## config.mk

```make
export PLATFORM = asap7
export DESIGN_NAME = coin_accept_ctrl
export DESIGN_NICKNAME = d
export VERILOG_FILES = /design/src/rtl/coin_pkg.sv /design/src/rtl/coin_edge_sync.sv /design/src/rtl/coin_accept_ctrl.sv
export SDC_FILE = /design/constraint.sdc
export NUM_CORES = 1
export LEC_CHECK = 0
export ABC_AREA = 1
export BUFFER_PORTS_ARGS = -buffer_cell BUFx2_ASAP7_75t_R
export CAP_MARGIN = 20
export CORE_MARGIN = 0.5
export CORE_UTILIZATION = 45
export CORNER = BC
export DETAILED_ROUTE_END_ITERATION = 10
export HOLD_SLACK_MARGIN = 5.0
export PLACE_DENSITY = 0.67
export SETUP_SLACK_MARGIN = 5.0
export SYNTH_ARGS = -nofsm -noshare
export SYNTH_HDL_FRONTEND = slang
export SYNTH_HIERARCHICAL = 1
export SYNTH_MINIMUM_KEEP_SIZE = 0
export SYNTH_SLANG_ARGS = --single-unit
```

## constraint.sdc

```tcl
# times in ps, capacitances in fF
create_clock -name clk_in -period 595 [get_ports clk_in]
set_input_delay 148.75 -clock clk_in [delete_from_list [all_inputs] [get_ports clk_in]]
set_output_delay 148.75 -clock clk_in [all_outputs]
set_load 1 [all_outputs]
```

## src/rtl/coin_pkg.sv

```systemverilog
// Shared definitions for the coin-counting datapath.
//  - Coin values in quarters (25 kr units).
//  - Transaction FSM state encoding.
//  - Seven-segment digit table used by the display blocks.
package coin_pkg;

  localparam logic [2:0] Q_BIR      = 3'd4;
  localparam logic [2:0] Q_ELLI     = 3'd2;
  localparam logic [2:0] Q_YIRMIBES = 3'd1;

  typedef enum logic [1:0] {
    IDLE   = 2'd0,
    VEND   = 2'd1,
    CHANGE = 2'd2,
    GAPW   = 2'd3
  } coin_state_e;

  // Segment pattern {g,f,e,d,c,b,a}, active high; non-decimal codes blank.
  function automatic logic [6:0] seg7Digit(input logic [3:0] digit);
    logic [6:0] seg;
    seg = 7'h00;
    case (digit)
      4'd0: seg = 7'h3F;
      4'd1: seg = 7'h06;
      4'd2: seg = 7'h5B;
      4'd3: seg = 7'h4F;
      4'd4: seg = 7'h66;
      4'd5: seg = 7'h6D;
      4'd6: seg = 7'h7D;
      4'd7: seg = 7'h07;
      4'd8: seg = 7'h7F;
      4'd9: seg = 7'h6F;
      default: seg = 7'h00;
    endcase
    return seg;
  endfunction

endpackage

```

## src/rtl/coin_edge_sync.sv

```systemverilog
// Two-flop synchroniser plus rising-edge detector for one raw coin sensor.
//  clk_i    : system clock
//  reset_ni : synchronous active-low reset
//  sensor_i : asynchronous raw sensor level
//  edge_o   : one-cycle pulse on a synchronised rising edge
module coin_edge_sync (
  input  logic clk_i,
  input  logic reset_ni,
  input  logic sensor_i,
  output logic edge_o
);

  logic sync1_q, sync2_q, prev_q;

  // All three flops reset to 1 so a sensor that is already high when reset
  // is released looks like a steady level, not a fresh coin.
  always_ff @(posedge clk_i) begin
    if (!reset_ni) begin
      sync1_q <= 1'b1;
      sync2_q <= 1'b1;
      prev_q  <= 1'b1;
    end else begin
      sync1_q <= sensor_i;
      sync2_q <= sync1_q;
      prev_q  <= sync2_q;
    end
  end

  assign edge_o = sync2_q & ~prev_q;

endmodule

```

## src/rtl/coin_accept_ctrl.sv

```systemverilog
// Coin acceptance and transaction controller.
// Credit is kept in quarters; coins are serialised bir > elli > yirmibes,
// vend and change-return are sequenced, change leaves as one-coin pulses.
//  clk_in, reset          : clock, synchronous active-low reset
//  bir, elli, yirmibes    : raw asynchronous coin sensors (4, 2, 1 quarters)
//  vend_req, cancel       : synchronous requests, honoured only in IDLE
//  credit_q, coin_cnt     : current credit (quarters), coins this transaction
//  busy                   : state is not IDLE
//  vend_pulse, ret_*      : registered one-cycle dispense / change strobes
//  reject                 : registered one-cycle overflow strobe
module coin_accept_ctrl
  import coin_pkg::*;
#(
  parameter int PRICE_Q      = 6,
  parameter int CREDIT_MAX_Q = 39,
  parameter int CW           = 6,
  parameter int GAP          = 2
) (
  input  logic          clk_in,
  input  logic          reset,
  input  logic          bir,
  input  logic          elli,
  input  logic          yirmibes,
  input  logic          vend_req,
  input  logic          cancel,
  output logic [CW-1:0] credit_q,
  output logic [7:0]    coin_cnt,
  output logic          busy,
  output logic          vend_pulse,
  output logic          ret_bir,
  output logic          ret_elli,
  output logic          ret_yirmibes,
  output logic          reject
);

  localparam logic [CW-1:0] PRICE_C      = CW'(PRICE_Q);
  localparam logic [CW:0]   CREDIT_MAX_C = (CW+1)'(CREDIT_MAX_Q);
  localparam logic [7:0]    GAP_LAST     = 8'(GAP - 1);

  coin_state_e   state_q, state_d;
  logic [CW-1:0] creditAcc_q, creditAcc_d;
  logic [7:0]    coinCnt_q, coinCnt_d;
  logic [7:0]    gapCnt_q, gapCnt_d;
  logic [2:0]    pend_q;
  logic [2:0]    coinEdge;
  logic [2:0]    svcMask;
  logic [2:0]    coinVal;
  logic [CW:0]   creditSum;
  logic          vendPulse_q, vendPulse_d;
  logic          retBir_q, retBir_d;
  logic          retElli_q, retElli_d;
  logic          retYirmibes_q, retYirmibes_d;
  logic          reject_q, reject_d;

  // Bit order everywhere: [2] = bir, [1] = elli, [0] = yirmibes.
  coin_edge_sync uSyncBir (
    .clk_i(clk_in), .reset_ni(reset), .sensor_i(bir), .edge_o(coinEdge[2])
  );
  coin_edge_sync uSyncElli (
    .clk_i(clk_in), .reset_ni(reset), .sensor_i(elli), .edge_o(coinEdge[1])
  );
  coin_edge_sync uSyncYirmibes (
    .clk_i(clk_in), .reset_ni(reset), .sensor_i(yirmibes), .edge_o(coinEdge[0])
  );

  // Arbiter, accumulator and FSM next-state. A pending coin is serviced
  // before any request; the sum is one bit wider so overflow is visible.
  always_comb begin
    state_d       = state_q;
    creditAcc_d   = creditAcc_q;
    coinCnt_d     = coinCnt_q;
    gapCnt_d      = gapCnt_q;
    svcMask       = 3'b000;
    coinVal       = 3'd0;
    creditSum     = {1'b0, creditAcc_q};
    vendPulse_d   = 1'b0;
    retBir_d      = 1'b0;
    retElli_d     = 1'b0;
    retYirmibes_d = 1'b0;
    reject_d      = 1'b0;

    case (state_q)
      IDLE: begin
        if (pend_q != 3'b000) begin
          if (pend_q[2]) begin
            svcMask = 3'b100;
            coinVal = Q_BIR;
          end else if (pend_q[1]) begin
            svcMask = 3'b010;
            coinVal = Q_ELLI;
          end else begin
            svcMask = 3'b001;
            coinVal = Q_YIRMIBES;
          end
          creditSum = {1'b0, creditAcc_q} + (CW+1)'(coinVal);
          if (creditSum <= CREDIT_MAX_C) begin
            creditAcc_d = creditSum[CW-1:0];
            if (coinCnt_q != 8'hFF) begin
              coinCnt_d = coinCnt_q + 8'd1;
            end
          end else begin
            reject_d = 1'b1;
          end
        end else if (vend_req) begin
          if (creditAcc_q >= PRICE_C) begin
            state_d = VEND;
          end
        end else if (cancel && (creditAcc_q != '0)) begin
          state_d = CHANGE;
        end
      end

      VEND: begin
        vendPulse_d = 1'b1;
        creditAcc_d = creditAcc_q - PRICE_C;
        if (creditAcc_d != '0) begin
          state_d = CHANGE;
        end else begin
          state_d   = IDLE;
          coinCnt_d = 8'd0;
        end
      end

      CHANGE: begin
        if (creditAcc_q >= CW'(Q_BIR)) begin
          retBir_d    = 1'b1;
          creditAcc_d = creditAcc_q - CW'(Q_BIR);
        end else if (creditAcc_q >= CW'(Q_ELLI)) begin
          retElli_d   = 1'b1;
          creditAcc_d = creditAcc_q - CW'(Q_ELLI);
        end else begin
          retYirmibes_d = 1'b1;
          creditAcc_d   = creditAcc_q - CW'(Q_YIRMIBES);
        end
        if (creditAcc_d == '0) begin
          state_d   = IDLE;
          coinCnt_d = 8'd0;
        end else begin
          state_d  = GAPW;
          gapCnt_d = 8'd0;
        end
      end

      GAPW: begin
        if (gapCnt_q == GAP_LAST) begin
          state_d  = CHANGE;
          gapCnt_d = 8'd0;
        end else begin
          gapCnt_d = gapCnt_q + 8'd1;
        end
      end

      default: state_d = IDLE;
    endcase
  end

  // State, accumulator and strobe registers. A fresh edge on a coin whose
  // flag is still set simply keeps it set, so the two arrivals merge.
  always_ff @(posedge clk_in) begin
    if (!reset) begin
      state_q       <= IDLE;
      creditAcc_q   <= '0;
      coinCnt_q     <= 8'd0;
      gapCnt_q      <= 8'd0;
      pend_q        <= 3'b000;
      vendPulse_q   <= 1'b0;
      retBir_q      <= 1'b0;
      retElli_q     <= 1'b0;
      retYirmibes_q <= 1'b0;
      reject_q      <= 1'b0;
    end else begin
      state_q       <= state_d;
      creditAcc_q   <= creditAcc_d;
      coinCnt_q     <= coinCnt_d;
      gapCnt_q      <= gapCnt_d;
      pend_q        <= (pend_q & ~svcMask) | coinEdge;
      vendPulse_q   <= vendPulse_d;
      retBir_q      <= retBir_d;
      retElli_q     <= retElli_d;
      retYirmibes_q <= retYirmibes_d;
      reject_q      <= reject_d;
    end
  end

  assign credit_q     = creditAcc_q;
  assign coin_cnt     = coinCnt_q;
  assign busy         = (state_q != IDLE);
  assign vend_pulse   = vendPulse_q;
  assign ret_bir      = retBir_q;
  assign ret_elli     = retElli_q;
  assign ret_yirmibes = retYirmibes_q;
  assign reject       = reject_q;

endmodule

```

Word-level counts from Yosys, hierarchy flattened
Cells that the tools add are included.
{"block": "classes", "n_mux": 34, "n_reduce_logical": 16, "eq_ne": 15, "magnitude_cmp": 4, "n_bitwise": 11, "addsub": 7}
{"cell": "$mux W8", "n": 7}
{"cell": "$mux W6", "n": 5}
{"cell": "$pmux W8 S3", "n": 1}
{"cell": "$pmux W6 S3", "n": 1}
{"cell": "$add A8 B1 Y8 const B", "n": 2}
{"cell": "$mux W2", "n": 8}
{"cell": "$ne A2 B2 Y1 const B", "n": 8}
{"cell": "$pmux W8 S2", "n": 1}
{"cell": "$mux W3", "n": 5}
{"cell": "$ge A6 B3 Y1 const B", "n": 2}
{"cell": "$reduce_bool A6 Y1", "n": 2}
{"cell": "$sub A6 B3 Y6 const B", "n": 2}
{"cell": "$eq A8 B1 Y1 const B", "n": 1}
{"cell": "$ne A8 B8 Y1 const B", "n": 1}
{"cell": "$pmux W2 S4", "n": 1}
{"cell": "$add A6 B3 Y7", "n": 1}
{"cell": "$le A7 B6 Y1 const B", "n": 1}
{"cell": "$ge A6 B2 Y1 const B", "n": 1}
{"cell": "$logic_not A6 Y1", "n": 1}
{"cell": "$ne A3 B3 Y1 const B", "n": 2}
{"cell": "$reduce_and A3 Y1", "n": 2}
{"cell": "$reduce_and A6 Y1", "n": 1}
{"cell": "$reduce_bool A3 Y1", "n": 2}
{"cell": "$sub A6 B1 Y6 const B", "n": 1}
{"cell": "other kinds (15)", "n": 28}
{"block": "word_totals", "wordCells": 106, "register_bits": 41}

Logic depth before layout (Yosys ltp)
Gate-level depths: netlist of run 1.
{"block": "depth", "word_depth": 9, "ltp_mapped": 12, "ltp_nobuf": 11}

Cells and area by module
The synthesis of run 1 kept the hierarchy.
{"module": "coin_accept_ctrl", "instances": 1, "cells_per_inst": 305, "seq_area_each_um2": 9.331, "area_each_um2": 36.115}
{"module": "coin_edge_sync", "instances": 3, "cells_per_inst": 9, "seq_area_each_um2": 0.875, "area_each_um2": 1.312}

Worst setup path after synthesis of run 1
Ideal clock, no wire load.
{"block": "synth_timing", "path_kind": "input to register", "start": "input port reset", "end": "register coinCnt_q[0], in the netlist coin_cnt[0]", "required_ps": 581.2, "path_stages": 4, "setup_ps": 13.8, "arrival_time_ps": 254.5, "setup_slack_ps": 326.6, "path_cell_list": "BUFx2 INVx1 BUFx2 AOI21x1"}
{"item": "start, declared", "line": "coin_accept_ctrl.sv:20", "rtl": "input logic reset,"}
{"item": "end signal, assigned", "line": "coin_accept_ctrl.sv:174", "rtl": "coinCnt_q <= coinCnt_d;"}
{"item": "end, declared", "line": "coin_accept_ctrl.sv:42", "rtl": "logic [7:0] coinCnt_q, coinCnt_d;"}
No word-level cell between the ends.

Worst setup path in the final report of run 1
{"block": "layout_timing", "start": "register state_q[0]", "end": "output port busy"}
{"block": "layout_between", "elab_chain_len": 1}
{"item": "start, declared", "line": "coin_accept_ctrl.sv:40", "rtl": "coin_state_e state_q, state_d;"}
{"item": "start signal, assigned", "line": "coin_accept_ctrl.sv:172", "rtl": "state_q <= state_d;"}
{"item": "$reduce_bool A2 Y1", "line": "coin_accept_ctrl.sv:187", "rtl": "assign busy = (state_q != IDLE);"}
{"item": "end, declared", "line": "coin_accept_ctrl.sv:28", "rtl": "output logic busy,"}
Every way passes these cells.

==> results.py, run 1 <==
metrics = {
    "finish": {
        "layout_common_cells": "INVx1, NAND2x1, DFFHQNx1",
        "mostFrequentLayoutCell": "INVx1",
        "diodes": 0,
        "syn2layout_area_growth_pct": 8.16,
        "final_layout_size_suffix_gt1_share_pct": 22.0,
        "fin_nets": 361,
        "stdcell_area_um2": 43.3,
    },
    "worst_hold_path": {
        "hp-class": "reg -> reg",
    },
    "synth": {
        "yosys.area.top_type": "DFFHQNx1",
        "yosysUniqueCellTypes": 30,
        "synth_nets": 339,
        "yosysTopAreaCellShare_pct": 29.9,
        "async_flop_share_pct": 0,
        "seq_area_frac_synth_pct": 29.9,
        "yosys_warnings": 35,
        "synth_ff_type": "DFFHQNx1",
        "netlist_area_um2": 40.1,
        "syn_area_per_cell_um2": 0.121,
        "synthTopCellsByArea": "DFFHQNx1, NAND2x1, NOR2x1, AOI21x1, OAI21x1",
        "ys_ff_latch": 41,
        "netlist_instances": 332,
    },
    "drt": {
        "drtAntennaViolNets": 0,
        "wl_per_cell_um": 1.52,
        "via_per_inst": 6.27,
        "drtPass1Iterations": 2,
        "drc": 0,
        "drt-total-wl_um": 640,
        "drt_iter0_drc": 29,
        "via_count": 2645,
    },
    "place": {
        "dpl.hpwl_um": 491,
        "placed_area_um2": 42.6,
        "gp_congestion": 0.555,
        "io_buffers": 26,
        "pre_cts_ws_ps": 269,
    },
    "global_routing": {
        "first_global_vias": 2441,
        "grt_max_degree": 20,
        "grt_overflow": 0,
        "grt_use_total_pct": 7.47,
        "grt_pass1_wl_mm": 1.06,
    },
    "sta": {
        "final_max_slew_viol_count": 0,
        "tightestPinTransition_ps": 158,
        "fin_ws_ps": 271,
        "rsz0062_at_grt": "no",
        "setup-tns-final_ps": 0,
        "finClkSkew_ps": 3.92,
        "period_minus_slack_ps": 324,
        "setup_violations": 0,
        "fin_crit_sh_pct": 54.5,
        "fmax_mhz": 3080,
        "slew_headroom_pct": 50.8,
        "hold_violations": 0,
    },
    "status": {
        "outcome": "finished clean",
    },
    "critical_path": {
        "critical_path_class": "reg -> out",
        "worst-path-max-fanout": 10,
        "worst_ep_required_time_ps": 446,
        "arrival_ps": 176,
        "cp-start-kind": "flip-flop",
        "cp-end-kind": "output pin",
    },
    "floorplanning": {
        "die_w_um": 10.4,
        "top_level_ports": 27,
        "dieArea_um2": 109,
        "core-area_um2": 85.8,
        "start_util_pct": 46.7,
        "die_y_um": 10.4,
        "num_rows": 34,
    },
    "clock_network": {
        "htree_levels": 2,
        "cts_setup_buffers": 0,
        "numClockSinks": 41,
        "cts_root_buf": "BUFx2",
        "ctsResizeCount": 0,
        "cts.reportedPaths.clkPinSlew_ps": 28,
        "cts_buffers": 5,
        "cts_buffer_depth": 2,
        "cts_tree": "built",
        "worstSkewPairLatency_ps": 40,
        "ctsHoldBuffers": 0,
    },
    "power_and_ir_drop": {
        "vdd_drop_max_mv": 3.06,
        "p_per_area_mw_per_mm2": 13700,
        "p_leak_uw": 0.0258,
    },
    "job": {
        "maxCapViolations": 0,
    },
}
-- state kept, by name (all words and copies together) (netlist names) --
signal,cells
uSyncElli/sync2_q,1
uSyncElli/sync1_q,1
ret_yirmibes,1
state_q,2
uSyncBir/sync2_q,1
coin_cnt,8
ret_elli,1
vend_pulse,1
uSyncBir/sync1_q,1
reject,1
uSyncYirmibes/prev_q,1
uSyncElli/prev_q,1
uSyncYirmibes/sync1_q,1
credit_q,6
gapCnt_q,8
pend_q,3
uSyncBir/prev_q,1
ret_bir,1
uSyncYirmibes/sync2_q,1
-- cells in the mapped netlist, types with 2 or more instances --
master and number:
BUFx4f 4, AND4x1 3, BUFx2 2, OA21x2 13
NOR2x2 3, NOR2x1 36, OR4x1 4, INVx1 48
DFFHQNx1 41, NAND2x2 5, AO21x1 18, XNOR2x2 2
XOR2x2 6, OAI21x1 22, AND2x2 5, INVx2 7
AOI21x1 25, AOI211x1 4, NAND2x1 47, AND3x1 13
BUFx3 3, NAND3x1 12, NAND3x2 2
-- cell families after synthesis --
kind of cell,after synthesis,synth area share (%)
compound gates,85,24.0
xor+xnor,8,3.20
buf+inv,67,9.65
flops,41,29.9
simple gates,131,33.3
-- layer usage --
metal | routed length (um) | vias to the layer above | global-route usage, %
M6 | 0 | 0 | 0
M5 | 15 | 0 | 1.92
M1 | - | 1106 | -
M7 | 0 | - | 0
M2 | 287 | 1437 | 17.9
M3 | 307 | 82 | 14.8
M4 | 30 | 20 | 1.70
-- power by group --
group          switching, uW  internal [uW]  total (uW)
sequential              35.3            130         165
combinational            233            138         371
clock                   34.2           23.7        58.0
-- area by class of cell --
cell class | count | area [um2]
multi-input cells | 224 | 24.2
inverters | 56 | 2.58
well taps | 68 | 1.98
clock buffers | 6 | 0.598
repair buffers | 26 | 1.90
clock inverters | 1 | 0.0729
flip-flops and latches | 41 | 12.0
fillers | 464 | 42.4
-- stage by stage --
step,utilization [%],power [uW],hold slack (ps),cells
global route,50.5,615,32.6,422
CTS,50.5,596,31.8,422
global placement,49.7,540,30.6,415
floorplan,-,514,30.2,332
detailed placement,49.7,541,30.9,415
finish,50.5,594,31.4,422
-- final timing paths --
kind,startpoint,endpoint,slack [ps],depth (start not counted)
max,state_q[0]$_SDFFE_PN0P_,busy,271,2
min,uSyncElli/sync1_q$_SDFF_PN1_,uSyncElli/sync2_q$_SDFF_PN1_,31,1
min reg2reg,uSyncElli/sync1_q$_SDFF_PN1_,uSyncElli/sync2_q$_SDFF_PN1_,31,1
max reg2reg,credit_q[2]$_SDFFE_PN0P_,gapCnt_q[1]$_SDFFE_PN0P_,319,8
-- worst max-delay path: stages, from the launching register on --
cell and delay (ps):
DFFHQNx1 67, NAND2x1 44, BUFx2 23
(Power assumes the default switching activity.)
==> inputs of run 2 (changes only) <==
==> constraint.sdc (replaced) <==
# times in ps, capacitances in fF
create_clock -name clk_in -period 330 [get_ports clk_in]
set_input_delay 82.5 -clock clk_in [delete_from_list [all_inputs] [get_ports clk_in]]
set_output_delay 82.5 -clock clk_in [all_outputs]
set_load 1 [all_outputs]
==> run 2 against run 1 <==
Against the previous run: flip-flop and latch count is the same; sequential share of layout area shrank 0.89 points; critical endpoint is now gapCnt_q[1]$_SDFFE_PN0P_; total power grew 100%; final area grew 3.3%; clock power grew to 3.7 times the previous value; register-to-register slack lost 250 ps; setup slack lost 210 ps; non-clock buffer count grew 5.
==> results.py, run 2 (synthesized netlist as in run 1, its figures left out) <==
metrics = {
    "clock_network": {
        "cts_buffers": 5,
        "ctsResizeCount": 0,
        "ctsHoldBuffers": 0,
        "cts_setup_buffers": 0,
        "worstSkewPairLatency_ps": 42,
        "numClockSinks": 41,
        "cts_buffer_depth": 2,
        "cts_tree": "built",
        "htree_levels": 2,
        "cts.reportedPaths.clkPinSlew_ps": 33,
        "cts_root_buf": "BUFx2",
    },
    "finish": {
        "mostFrequentLayoutCell": "INVx1",
        "diodes": 0,
        "syn2layout_area_growth_pct": 11.8,
        "fillers": 450,
        "fin_nets": 366,
        "final_layout_size_suffix_gt1_share_pct": 23.3,
        "layout_common_cells": "INVx1, NAND2x1, DFFHQNx1",
    },
    "power_and_ir_drop": {
        "vdd_drop_max_mv": 7.30,
        "power_uw": 1190,
        "p_leak_uw": 0.0273,
        "p_per_area_mw_per_mm2": 26600,
    },
    "status": {
        "outcome": "finished clean",
    },
    "job": {
        "maxCapViolations": 0,
    },
    "sta": {
        "setup_violations": 0,
        "setup-tns-final_ps": 0,
        "period_minus_slack_ps": 265,
        "finClkSkew_ps": 3.69,
        "fin_ws_ps": 64.8,
        "fmax_mhz": 3770,
        "fin_crit_sh_pct": 80.4,
        "slew_headroom_pct": 69.1,
        "final_max_slew_viol_count": 0,
        "tightestPinTransition_ps": 98.8,
        "hold_violations": 0,
        "rsz0062_at_grt": "no",
    },
    "drt": {
        "via_per_inst": 6.23,
        "via_count": 2665,
        "drt-total-wl_um": 679,
        "drtPass1Iterations": 3,
        "drtAntennaViolNets": 0,
        "drc": 0,
        "drt_iter0_drc": 46,
        "wl_per_cell_um": 1.59,
    },
    "floorplanning": {
        "die_w_um": 10.4,
        "dieArea_um2": 109,
        "top_level_ports": 27,
        "num_rows": 34,
        "core-area_um2": 85.8,
        "die_y_um": 10.4,
        "start_util_pct": 46.7,
    },
    "critical_path": {
        "worst-path-max-fanout": 9,
        "cp-end-kind": "flip-flop",
        "arrival_ps": 296,
        "cp-start-kind": "flip-flop",
        "critical_path_class": "reg -> reg",
        "worst_ep_required_time_ps": 361,
        "cp-startpoint": "credit_q[2]$_SDFFE_PN0P_",
        "r2r-start": "credit_q[2]$_SDFFE_PN0P_",
        "ff2ff_setup_slack_ps": 65,
    },
    "global_routing": {
        "grt_use_m3_pct": 15.2,
        "grt_max_degree": 19,
        "grt_overflow": 0,
        "grt_pass1_wl_mm": 1.13,
        "use_m4_pct": 1.78,
        "grt_use_total_pct": 7.95,
        "first_global_vias": 2434,
        "m2_usage_pct": 19.7,
        "busiest_layer": "M2",
    },
    "place": {
        "pre_cts_ws_ps": 70.2,
        "io_buffers": 26,
        "dpl.hpwl_um": 524,
        "gp_congestion": 0.586,
    },
    "worst_hold_path": {
        "hp-class": "reg -> reg",
        "hold_start": "uSyncElli/sync1_q$_SDFF_PN1_",
    },
}
## run 2: power by group
group          internal [uW]  switching [uW]  total (uW)  leakage [uW]
combinational            256             430         686        0.0193
clock                    142            72.4         214       0.00159
sequential               234            57.5         291       0.00644
## run 2: worst max-delay path: stages (launching register included)
cell,delay (ps)
DFFHQNx1,70
NAND2x2,29
NOR2x2,25
NAND3x2,24
NAND3x1,12
OAI21x1,35
NAND2x2,23
OA21x2,24
NOR2x2,7
## run 2: area by class of cell
cell class / count / area (um2) / area share (%)
Tap cell: 68 / 1.98 / 4.43
Clock buffer: 8 / 1.68 / 3.75
Timing Repair Buffer: 31 / 2.33 / 5.21
Sequential cell: 41 / 12.0 / 26.7
Inverter: 56 / 2.58 / 5.77
Multi-Input combinational cell: 224 / 24.2 / 54.1
## run 2: per-layer routing
layer / part of all wire (%) / vias to the layer above / wire, um
M7: 0 / - / 0
M6: 0 / 0 / 0
M5: 2.4 / 0 / 16
M4: 5.0 / 22 / 34
M3: 49 / 97 / 330
M2: 44 / 1429 / 299
M1: - / 1117 / -
## run 2: through the flow
step / utilization [%] / cells / hold WS, ps / area (um2)
after floorplan: - / 332 / 30.2 / 40.1
after global placement: 50.2 / 420 / 30.5 / 43.1
after detailed placement: 50.2 / 420 / 30.8 / 43.1
after CTS: 52.2 / 428 / 32.1 / 44.8
after global routing: 52.2 / 428 / 33.4 / 44.8
final: 52.2 / 428 / 31.8 / 44.8
## run 2: worst paths after layout
path	endpoint	depth (start not counted)
min reg2reg	uSyncElli/sync2_q$_SDFF_PN1_	1
max	gapCnt_q[1]$_SDFFE_PN0P_	8
min	uSyncElli/sync2_q$_SDFF_PN1_	1
max reg2reg	gapCnt_q[1]$_SDFFE_PN0P_	8
==> inputs of run 3 (changes only) <==
--- a/config.mk
+++ b/config.mk
@@ -5,7 +5,7 @@
 export SDC_FILE = /design/constraint.sdc
 export NUM_CORES = 1
 export LEC_CHECK = 0
-export ABC_AREA = 1
+export ABC_AREA = 0
 export BUFFER_PORTS_ARGS = -buffer_cell BUFx2_ASAP7_75t_R
 export CAP_MARGIN = 20
 export CORE_MARGIN = 0.5
==> constraint.sdc (replaced) <==
# times in ps, capacitances in fF
create_clock -name clk_in -period 250 [get_ports clk_in]
set_input_delay 62.5 -clock clk_in [delete_from_list [all_inputs] [get_ports clk_in]]
set_output_delay 62.5 -clock clk_in [all_outputs]
set_load 1 [all_outputs]
==> run 3 against run 2 <==
Against the previous run: hold slack worse by 4.8 ps; area after synthesis down 11%; final cell count decreased by 13%; die area decreased by 10%; register-to-register slack got worse by 33 ps; flip-flop and latch count unchanged; combinational power increased by 23%; largest power group unchanged; critical path depth shrank 5; critical endpoint is now credit_q[1]; sequential share of layout area up 3.3 points; highest routed layer unchanged; first-iteration DRC count fell by 8.7%; setup slack lost 47 ps.
==> results.py, run 3 <==
metrics = {
    "clock_network": {
        "cts_buffer_depth": 2,
        "ctsHoldBuffers": 0,
        "ctsResizeCount": 0,
        "numClockSinks": 41,
        "cts_tree": "built",
        "cts_setup_buffers": 0,
        "worstSkewPairLatency_ps": 41,
        "cts_root_buf": "BUFx2",
        "htree_levels": 2,
        "cts_buffers": 5,
        "cts.reportedPaths.clkPinSlew_ps": 33,
    },
    "power_and_ir_drop": {
        "power_uw": 1500,
        "p_int_uw": 914,
        "p_sw_uw": 586,
        "p_leak_uw": 0.0262,
        "power.clock.fraction_pct": 18.8,
        "p_per_area_mw_per_mm2": 37600,
        "seq_power_share_pct": 24.8,
        "comb_power_share_pct": 56.5,
        "p_sw_share_pct": 39.1,
        "vdd_drop_max_mv": 8.10,
    },
    "synth": {
        "synthTopCellsByArea": "DFFHQNx1, OA21x2, NAND2x1, INVx1, AND2x2",
        "yosys.area.top_type": "DFFHQNx1",
        "yosysTopAreaCellShare_pct": 33.6,
        "synth_ff_type": "DFFHQNx1",
        "async_flop_share_pct": 0,
        "syn_area_per_cell_um2": 0.125,
        "yosys_warnings": 35,
        "synth_most_common_cell": "DFFHQNx1",
        "ys_ff_latch": 41,
        "netlist_instances": 285,
        "synthTopCellsByCount": "DFFHQNx1, INVx1, NAND2x1, OA21x2, AND2x2",
        "seq_area_frac_synth_pct": 33.6,
        "netlist_area_um2": 35.6,
        "synth_nets": 292,
        "yosysUniqueCellTypes": 40,
    },
    "global_routing": {
        "grt_max_degree": 36,
        "grt_use_total_pct": 8.18,
        "first_global_vias": 2333,
        "grt_overflow": 0,
        "grt_pass1_wl_mm": 1.04,
    },
    "drt": {
        "via_count": 2484,
        "wl_per_cell_um": 1.71,
        "m2Wirelength_um": 285,
        "drtPass1Iterations": 4,
        "drc": 0,
        "drt_iter0_drc": 42,
        "route.m3.wl_um": 299,
        "via_per_inst": 6.66,
        "drt-total-wl_um": 639,
        "drtAntennaViolNets": 0,
        "routed-wl-m4_um": 43,
    },
    "finish": {
        "fillers": 420,
        "final-seq-area_um2": 12.0,
        "fin_nets": 315,
        "diodes": 0,
        "mostFrequentLayoutCell": "DFFHQNx1",
        "stdcell_count": 373,
        "layout_common_cells": "DFFHQNx1, INVx1, BUFx2",
        "multi_input_area_um2": 20.0,
        "syn2layout_area_growth_pct": 12.1,
        "final_layout_size_suffix_gt1_share_pct": 39.2,
    },
    "floorplanning": {
        "die_y_um": 9.89,
        "core-area_um2": 76.0,
        "die_w_um": 9.89,
        "start_util_pct": 46.8,
        "dieArea_um2": 97.8,
        "top_level_ports": 27,
        "num_rows": 32,
    },
    "sta": {
        "setup-tns-final_ps": 0,
        "final_max_slew_viol_count": 0,
        "rsz0062_at_grt": "no",
        "setup_violations": 0,
        "tightestPinTransition_ps": 91.1,
        "period_minus_slack_ps": 232,
        "hold_violations": 0,
        "fmax_mhz": 4310,
        "finClkSkew_ps": 3.63,
        "slew_headroom_pct": 71.5,
        "fin_crit_sh_pct": 92.7,
    },
    "worst_hold_path": {
        "hp-class": "in -> reg",
    },
    "critical_path": {
        "arrival_ps": 169,
        "r2r-start": "credit_q[2]$_SDFFE_PN0P_",
        "ff2ff_setup_slack_ps": 32,
        "reg2regPathDepth": 5,
        "cp-start-kind": "flip-flop",
        "critical_path_class": "reg -> out",
        "worst-path-max-fanout": 9,
        "rr_endpoint": "coin_cnt[5]$_SDFFE_PN0P_",
        "critPathCapture": "credit_q[1]",
        "cp-end-kind": "output pin",
        "cp-startpoint": "credit_q[1]$_SDFFE_PN0P_",
        "worst_ep_required_time_ps": 188,
    },
    "place": {
        "dp.cells": 365,
        "dpl.hpwl_um": 470,
        "gp_congestion": 0.534,
        "io_buffers": 26,
    },
    "job": {
        "maxCapViolations": 0,
    },
    "status": {
        "outcome": "finished clean",
    },
}
-- run 3: cell types whose count changed after synthesis, sizes merged, moves of 8 or more --
| cell | before | now |
|---|---|---|
| AND2 | 5 | 21 |
| AND4 | 3 | 15 |
| AO21 | 18 | 7 |
| AO32 | 0 | 11 |
| AOI21 | 25 | 5 |
| INV | 56 | 42 |
| NAND2 | 52 | 20 |
| NAND3 | 14 | 1 |
| NOR2 | 39 | 7 |
| OA211 | 0 | 8 |
| OAI21 | 22 | 8 |
| OR3 | 0 | 10 |
-- run 3: routing by layer --
layer / vias up / GRT usage, % / share of wire, %
M1: 1039 / - / -
M2: 1315 / 19.9 / 45
M3: 114 / 15.8 / 47
M4: 16 / 2.15 / 6.7
M5: 0 / 2.02 / 1.6
M6: 0 / 0 / 0
M7: - / 0 / 0
-- run 3: worst max-delay path, stage by stage (launching register included) --
cell and delay (ps):
DFFHQNx1 66, BUFx3 28, INVx1 15, BUFx2 17
-- run 3: power groups by stage --
stage	Clock, uW	Combinational (uW)	Sequential [uW]
final	282	847	371
after global routing	289	880	375
after CTS	284	846	370
after detailed placement	0	843	380
after global placement	0	840	380
after floorplan	0	812	350
-- run 3: final cells by class --
| class | instances | area share (%) |
|---|---|---|
| Timing Repair Buffer | 32 | 6.07 |
| Clock buffer | 8 | 4.21 |
| Multi-Input combinational cell | 186 | 50.3 |
| Tap cell | 64 | 4.68 |
| Sequential cell | 41 | 30.0 |
| Inverter | 42 | 4.76 |
-- run 3: cell families (layout without fill, tap and decap cells) --
| kind of cell | after synthesis | after routing | synth area share [%] |
|---|---|---|---|
| xor+xnor | 8 | 8 | 3.65 |
| simple gates | 109 | 109 | 29.9 |
| buf+inv | 58 | 82 | 10.0 |
| compound gates | 69 | 69 | 22.8 |
| flops | 41 | 41 | 33.6 |
-- run 3: metrics by stage --
step	utilization (%)	hold WS (ps)	cell area [um2]	setup slack [ps]
2_1_floorplan	-	30.2	35.6	57.0
3_3_place_gp	50.2	30.6	38.2	36.1
3_5_place_dp	50.2	31.0	38.2	33.8
4_1_cts	52.4	26.2	39.8	20.2
5_1_grt	52.4	25.1	39.8	14.1
6_report	52.4	27.0	39.8	18.2
-- run 3: worst min-delay path by stage --
stage	end	cells after the start	slack, ps	startpoint
CTS	uSyncBir/sync1_q$_SDFF_PN1_	3	26	bir
global route	uSyncElli/sync1_q$_SDFF_PN1_	3	25	elli
floorplan	uSyncBir/sync2_q$_SDFF_PN1_	1	30	uSyncBir/sync1_q$_SDFF_PN1_
finish	uSyncElli/sync1_q$_SDFF_PN1_	3	27	elli
global placement	uSyncElli/sync2_q$_SDFF_PN1_	1	31	uSyncElli/sync1_q$_SDFF_PN1_
detailed placement	uSyncYirmibes/sync2_q$_SDFF_PN1_	1	31	uSyncYirmibes/sync1_q$_SDFF_PN1_
